### src/rtl/mux_nx1_arb.sv
// N-to-1 valid/ready mux with a registered single-entry output stage.
// Source is a fixed select or a round-robin arbiter chosen by mode.
module mux_nx1_arb #(
  parameter int WIDTH = 32,
  parameter int N     = 4,
  parameter int SELW  = $clog2(N)
) (
  input  logic               clk,
  input  logic               rst,
  input  logic [N*WIDTH-1:0] in_data,
  input  logic [N-1:0]       in_valid,
  output logic [N-1:0]       in_ready,
  input  logic               mode,
  input  logic [SELW-1:0]    sel,
  output logic [WIDTH-1:0]   out_data,
  output logic               out_valid,
  input  logic               out_ready,
  output logic [SELW-1:0]    grant
);

  logic             out_valid_q, out_valid_d;
  logic [WIDTH-1:0] out_data_q, out_data_d;
  logic [SELW-1:0]  grant_q, grant_d;
  logic [SELW-1:0]  ptr_q, ptr_d;

  logic             accept_ok;
  logic [N-1:0]     rot;
  logic             rr_found;
  int               rr_idx;
  logic [SELW-1:0]  rr_win;
  logic             sel_ok;
  logic [SELW-1:0]  src;
  logic [WIDTH-1:0] src_data;
  logic             xfer;

  assign accept_ok = !out_valid_q || out_ready;

  // Rotate valids so bit 0 is the channel at ptr; first set bit wins.
  always_comb begin
    rot      = N'({in_valid, in_valid} >> ptr_q);
    rr_found = 1'b0;
    rr_idx   = 0;
    for (int k = 0; k < N; k++) begin
      if (!rr_found && rot[k]) begin
        rr_found = 1'b1;
        rr_idx   = k + int'(ptr_q);
      end
    end
    if (rr_idx >= N) rr_idx = rr_idx - N;
    rr_win = SELW'(rr_idx);
  end

  always_comb begin
    sel_ok   = int'(sel) < N;
    src      = '0;
    in_ready = '0;
    if (!rst) begin
      if (mode) begin
        if (rr_found) begin
          src      = rr_win;
          in_ready = {{(N-1){1'b0}}, accept_ok} << rr_win;
        end
      end else if (sel_ok) begin
        src      = sel;
        in_ready = {{(N-1){1'b0}}, accept_ok} << sel;
      end
    end
  end

  assign xfer     = |(in_valid & in_ready);
  assign src_data = WIDTH'(in_data >> (int'(src) * WIDTH));

  always_comb begin
    out_valid_d = out_valid_q;
    out_data_d  = out_data_q;
    grant_d     = grant_q;
    ptr_d       = ptr_q;
    if (xfer) begin
      out_valid_d = 1'b1;
      out_data_d  = src_data;
      grant_d     = src;
      if (mode) begin
        ptr_d = (int'(src) == N - 1) ? '0 : src + 1'b1;
      end
    end else if (out_ready) begin
      out_valid_d = 1'b0;
    end
  end

  always_ff @(posedge clk) begin
    if (rst) begin
      out_valid_q <= 1'b0;
      out_data_q  <= '0;
      grant_q     <= '0;
      ptr_q       <= '0;
    end else begin
      out_valid_q <= out_valid_d;
      out_data_q  <= out_data_d;
      grant_q     <= grant_d;
      ptr_q       <= ptr_d;
    end
  end

  assign out_valid = out_valid_q;
  assign out_data  = out_data_q;
  assign grant     = grant_q;

endmodule

### config.mk
export PLATFORM = asap7
export DESIGN_NAME = mux_nx1_arb
export DESIGN_NICKNAME = d
export VERILOG_FILES = /design/src/rtl/mux_nx1_arb.sv
export SDC_FILE = /design/constraint.sdc
export NUM_CORES = 1
export LEC_CHECK = 0
export CORE_UTILIZATION = 69
export CORNER = TC
export CTS_CLUSTER_DIAMETER = 40
export DETAILED_ROUTE_END_ITERATION = 10
export DONT_BUFFER_PORTS = 1
export PLACE_DENSITY = 0.85
export SYNTH_ARGS = -nofsm -noshare
export SYNTH_HDL_FRONTEND = slang
export SYNTH_SLANG_ARGS = --single-unit
export TNS_END_PERCENT = 100
### constraint.sdc
# times in ps, capacitances in fF
create_clock -name clk -period 530 [get_ports clk]
set_input_delay 106 -clock clk [delete_from_list [all_inputs] [get_ports clk]]
set_output_delay 106 -clock clk [all_outputs]
set_load 2 [all_outputs]
---- Yosys cells after proc, flatten, opt, wreduce, memory -nomap -nowiden ----
Index checks and enable logic that the tools add are counted.
cells by class
  bitwise logic cells ..................... 1
  $add $sub $neg .......................... 5
  multiplexer cells ....................... 18
  reduce and logical (&&, ||, !) cells .... 11
  equality and inequality tests ........... 1
  magnitude comparators ................... 1
  shift-type cells ........................ 4
operator list
  kind                                                                number
  right shift 128 x 7 -> 32 bit                                       1
  2-to-1 mux 32 bit                                                   3
  greater-or-equal comparator 32 x 4 -> 1 bit, second input constant  1
  2-to-1 mux 2 bit                                                    6
  2-to-1 mux 4 bit                                                    3
  << shifter 1 x 2 -> 4 bit                                           2
  right shift 8 x 2 -> 4 bit                                          1
  adder 2 x 2 -> 3 bit, first input constant                          2
  2-to-1 mux 1 bit                                                    6
  bitwise AND 4 bit                                                   1
  logical NOT 1 bit                                                   4
  OR reduction 4 bit                                                  1
  adder 1 x 2 -> 3 bit, first input constant                          1
  logical AND 1 bit                                                   3
  adder 2 x 1 -> 2 bit, second input constant                         1
  equality test 2 x 1 -> 1 bit, second input constant                 1
  AND reduction 2 bit                                                 1
  nonzero test 2 bit                                                  1
  subtractor 2 x 1 -> 2 bit, second input constant                    1
  logical OR 1 bit                                                    1
storage, ports and cells
  logic and storage cells ................. 45
  input port bits ......................... 138
  output and inout bits ................... 39
  register bits ........................... 37

---- Depth between registers and ports, before layout ----
  word-level depth ........................ 20
  gate-level depth with buffers ........... 10
  mapped depth without buffers ............ 7

---- Worst setup path before layout ----
Ideal clock, no wire load.
  kind .................................... in2reg
  start point ............................. in in_valid[3]
  end point ............................... reg out_data_q[2] (netlist: out_data[2])
  slack ................................... 164.0 ps
  data required time ...................... 512.0 ps
  stages on the path ...................... 8
  library setup time ...................... 18.0 ps
  buffers on the path ..................... 2
  arrival time ............................ 348.1 ps
  cell sequence ........................... BUFx4f OA211x2 OA22x2 OR4x2 NAND3x2 BUFx6f OA211x2 OA21x2
on the way
  longest elaborated chain between the ends .. 19
  elaborated cells on any way between the ends .. 28
  those cells by class .................... 1 x add/sub; 1 x order compare; 3 x shift; 15 x mux; 1 x bitwise; 7 x reduce/logical
ends and longest elaborated chain
  item                                                                                  line  RTL
  start, declared                                                                       11    input logic [N-1:0] in_valid,
  branches (longest 19 deep; another with greater-or-equal comparator 32 x 4 -> 1 bit)  -
  end signal, assigned                                                                  98    out_data_q <= out_data_d;
  end, declared                                                                         22    logic [WIDTH-1:0] out_data_q, out_data_d;
Several ways; the timed one is not identified.
A chain may end at the register's enable or synchronous reset.

---- Worst setup path after layout ----
  start point ............................. reg ptr_q[1]
  end point ............................... out in_ready[0]
on the way
  longest elaborated chain between the ends .. 17
  elaborated cells on any way between the ends .. 25
  those cells by class .................... 4 x add/sub; 1 x order compare; 2 x shift; 12 x mux; 6 x reduce/logical
ends and longest elaborated chain
  item                                                                                      line  RTL
  start, declared                                                                           24    logic [SELW-1:0] ptr_q, ptr_d;
  start signal, assigned                                                                    100   ptr_q <= ptr_d;
  right shift 8 x 2 -> 4 bit                                                                40    rot = N'({in_valid, in_valid} >> ptr_q);
  2-to-1 mux 1 bit                                                                          44    if (!rr_found && rot[k]) begin
  logical NOT 1 bit                                                                         44
  logical AND 1 bit                                                                         44
  2-to-1 mux 1 bit                                                                          44
  logical NOT 1 bit                                                                         44
  logical AND 1 bit                                                                         44
  2-to-1 mux 1 bit                                                                          44
  logical NOT 1 bit                                                                         44
  logical AND 1 bit                                                                         44
  2-to-1 mux 32 bit                                                                         44
  greater-or-equal comparator 32 x 4 -> 1 bit or subtractor 2 x 1 -> 2 bit (tied branches)  49    if (rr_idx >= N) rr_idx = rr_idx - N;
  2-to-1 mux 2 bit                                                                          49
  << shifter 1 x 2 -> 4 bit                                                                 61    in_ready = {{(N-1){1'b0}}, accept_ok} << rr_win;
  2-to-1 mux 4 bit (*)                                                                      59    if (rr_found) begin
  2-to-1 mux 4 bit (*)                                                                      58    if (mode) begin
  2-to-1 mux 4 bit (*)                                                                      57    if (!rst) begin
  end, declared                                                                             12    output logic [N-1:0] in_ready,
Mark *: on every way between the ends. The rest lies on a longest branch, timed or not.

==> results.txt <==
----------------------------------------------------
[Timing]
  Unrepaired setup endpoints after global routing ... no
  Final count of hold timing violations ... 0
  Time the final worst path needs with I/O delays and setup ... 400 ps
  Final setup viols ... 0
  Final cycle utilization of the critical path ... 75.5%
  Rel. slew slack ... 57.5%
  Measured slew at the worst slew-check pin ... 136 ps
  Final Max Slew Viols ... 0
  Post-route setup TNS ... 0 ps
  Achievable Freq ... 2500 MHz
  Hold Slack ... 40.7 ps
  Worst Skew ... 4.33 ps
  Crit path setup slack, layout ... 130 ps

[Setup path]
  Slowest-stage cell, CP ... DFFHQNx1
  Critical Setup Path Class ... reg -> out
  Highest fanout seen on the critical path ... 6
  Critical path endpoint category ... output pin
  Startpoint of the worst-slack reg-to-reg timing path ... ptr_q[0]
  Launching element of the worst setup path ... ptr_q[1]
  WP data arrival ... 294 ps
  Required @ worst endpoint ... 424 ps
  Kind of start point of the critical path ... flop
  R2R setup slack ... 132 ps
  Endpoint of the most critical setup path ... in_ready[0]
  Count of cells along the worst register-to-register path ... 8
  Worst flop-to-flop path endpoint ... out_data[14]
  Maximum single-stage delay on the critical path ... 73 ps
  Critical path cell sequence ... INVx1 > OA211x2 > OA22x2 > OR3x1 > OA21x2 > NOR2x1

[Power and ir drop]
  Peak VDD IR ... 1.21 mV
  Switching power share of the total ... 32.6%
  Static power due to leakage ... 41.2 nW
  Switching Power ... 0.0000736 W
  Part of the power in combinational logic ... 37.7%
  Power per unit of standard cell area ... 4720 nW/um^2
  Post-route total power ... 0.000225 W
  Share of power burned in the clock network ... 19.4%
  Internal power summed over all cells ... 0.000152 W
  Power share of the sequential group ... 42.9%

[Global routing]
  M2 Resource Use GR ... 25.4%
  Fraction of M3 tracks used by global routing ... 20.7%
  Total congestion overflow after global routing ... 0
  M4 Usage GRT ... 6.32%
  Via count of the first global-routing pass ... 3622
  Most used routing layer ... M2
  Wire length of the first global-routing pass ... 1710 microns
  Global routing usage summed across all routing layers ... 12.0%
  Pin count of the biggest net entering global routing ... 104

[Clocking]
  Clk slew on worst S/H paths ... 35 ps
  H-tree depth reported by CTS ... 2
  Resized cells post-CTS ... 0
  Number of buffers between clock root and the deepest sink ... 2
  Post-CTS Setup Bufs ... 0
  CTS sink cnt ... 37
  Clock latency at the later pin of the worst-skew pair ... 52 ps
  Clock buffers created by TritonCTS ... 5
  # hold bufs at CTS ... 0
  CTS Root Buffer Type ... BUFx2
  CTS tree ... built

[Routing]
  Routed vias ... 4116
  Wire length on M2 ... 341 microns
  Wire per inst ... 2.54 microns
  First-pass DRT Iterations ... 5
  Final routed DRC violation total ... 0
  Wire length after detailed routing ... 1140 microns
  Amount of wire on M3 after detailed routing ... 462 microns
  Via/cell ratio ... 9.19
  M4 routed WL ... 217 microns
  Violation count after the first detailed-route iteration ... 221
  Number of antenna-violating nets in the routed design ... 0

[Synth]
  Dominant register cell in the synthesized netlist ... DFFHQNx1
  Post-synthesis share of cell area spent on full adders, half adders and majority gates ... 0%
  Area share of and/or/nand/nor cells after synthesis ... 24.0%
  Synth async-reset ratio ... 0%
  Mean area per synthesized cell ... 0.117 sq um
  Distinct cell type count of the synthesized netlist ... 31
  Combinational family with the most area after synthesis ... compound AO/OA/AOI/OAI gates
  Compound-cell area share of the yosys netlist ... 40.4%
  Synthesized Nets ... 556
  Syn Inst Count ... 418
  Post-synthesis xor/xnor area fraction ... 0.327%
  Post-Synthesis Cell Area ... 49.1 sq um
  Proportion of synthesized chip area in sequential cells ... 22.0%
  Number of register bits inferred by synthesis ... 37
  Yosys warning total ... 1

[Floorplanning]
  Starting Density ... 72.4%
  Width of the die ... 10.4 microns
  Die H ... 10.4 microns
  Die area ... 109 sq um
  Standard-cell rows ... 30
  IO Pins ... 177
  Placeable core region ... 67.8 sq um

[Layout]
  Storage element area ... 10.8 sq um
  Layout-stage area growth over the synthesis result ... -2.73%
  Number of nets in the finished design ... 525
  Commonest cells after routing, fill and taps aside ... 70 x AND2x2, 64 x AO221x1, 42 x INVx1
  Layout filler cell count ... 399
  Ant diodes ... 0
  Post-layout util ... 70.4%
  Combined area of the multi-input logic cells ... 31.8 sq um
  Most frequent standard cell in the layout excluding fill and tap cells ... AND2x2
  Fraction of final layout cells with drive strength greater than 1 ... 46.1%

[Placement]
  Placer Congestion ... 0.558
  Post-place setup slack ... 104 ps
  Port Buffer Count ... 0
  Final HPWL from detailed placement ... 818 microns

[Hold path]
  Hold/Removal Path Class ... in -> reg

[Run]
  Max-Cap Viols ... 0

[Status]
  Status ... finished clean

----------------------------------------------------
per-stage QoR:
| stage | instance area, sq um | cells |
|---|---|---|
| finish | 47.7 | 448 |
| floorplan | 49.1 | 418 |
| CTS | 47.7 | 448 |
| detailed placement | 47.1 | 440 |
| global placement | 47.1 | 440 |
| global route | 47.7 | 448 |
cells by family (layout without fill, tap and decap cells):
| logic type | after synthesis | after routing |
|---|---|---|
| buffers and inverters | 91 | 61 |
| and+or+nand+nor | 130 | 130 |
| xor gates and xnor gates | 1 | 1 |
| AOI/OAI and AO/OA | 159 | 159 |
| DFF | 37 | 37 |
worst min-delay path by stage:
stage / from / endpoint / depth (start not counted)
after floorplan: ptr_q[0] / ptr_q[0] / 1
after global placement: ptr_q[0] / ptr_q[0] / 1
after detailed placement: ptr_q[0] / ptr_q[0] / 1
after CTS: rst / ptr_q[0] / 1
after global routing: rst / ptr_q[0] / 1
final: rst / ptr_q[0] / 1
area by class of cell:
cell class,instances,area share (%)
clock buffer,7,1.16
clock inverter,1,0.153
inverter,44,4.09
multi-input combinational,290,66.6
sequential,37,22.6
tap,60,3.66
timing repair buffer,9,1.77
Yosys cell counts (all sizes together), types with 3 or more instances:
cell | count | share of area (%)
AND2 | 70 | 12
AND3 | 34 | 6.1
AO21 | 5 | 0.89
AO221 | 64 | 19
BUF | 47 | 9.3
DFFHQN | 37 | 22
INV | 44 | 4.0
NAND2 | 5 | 0.89
NOR2 | 6 | 1.1
OA21 | 41 | 8.5
OA211 | 39 | 9.3
OAI21 | 3 | 0.71
OR3 | 7 | 1.2
OR4 | 3 | 0.68
per-layer routing:
metal | vias to the layer above | part of all wire (%)
M1 | 1491 | -
M2 | 2057 | 30
M3 | 449 | 41
M4 | 119 | 19
M5 | 0 | 10
M6 | 0 | 0
M7 | - | 0
state kept, by name (all words and copies together) (netlist names):
signal and flops:
out_valid 1, ptr_q 2, out_data 32, grant 2
power groups by stage:
stage | Sequential, W | Clock [W] | Combinational (W)
after floorplan | 0.000100 | 0 | 0.0000871
after global placement | 0.000101 | 0 | 0.0000834
after detailed placement | 0.000101 | 0 | 0.0000843
after CTS | 0.0000968 | 0.0000441 | 0.0000845
after global routing | 0.0000971 | 0.0000462 | 0.0000886
final | 0.0000968 | 0.0000438 | 0.0000849
worst max-delay path, delay by kind of cell (launching register included):
family	cells	cell delay [ps]
AND/OR/NAND/NOR	2	46
AO/OA/AOI/OAI	3	102
buffers and inverters	1	19
flip-flops	1	73
(Power assumes the default switching activity.)
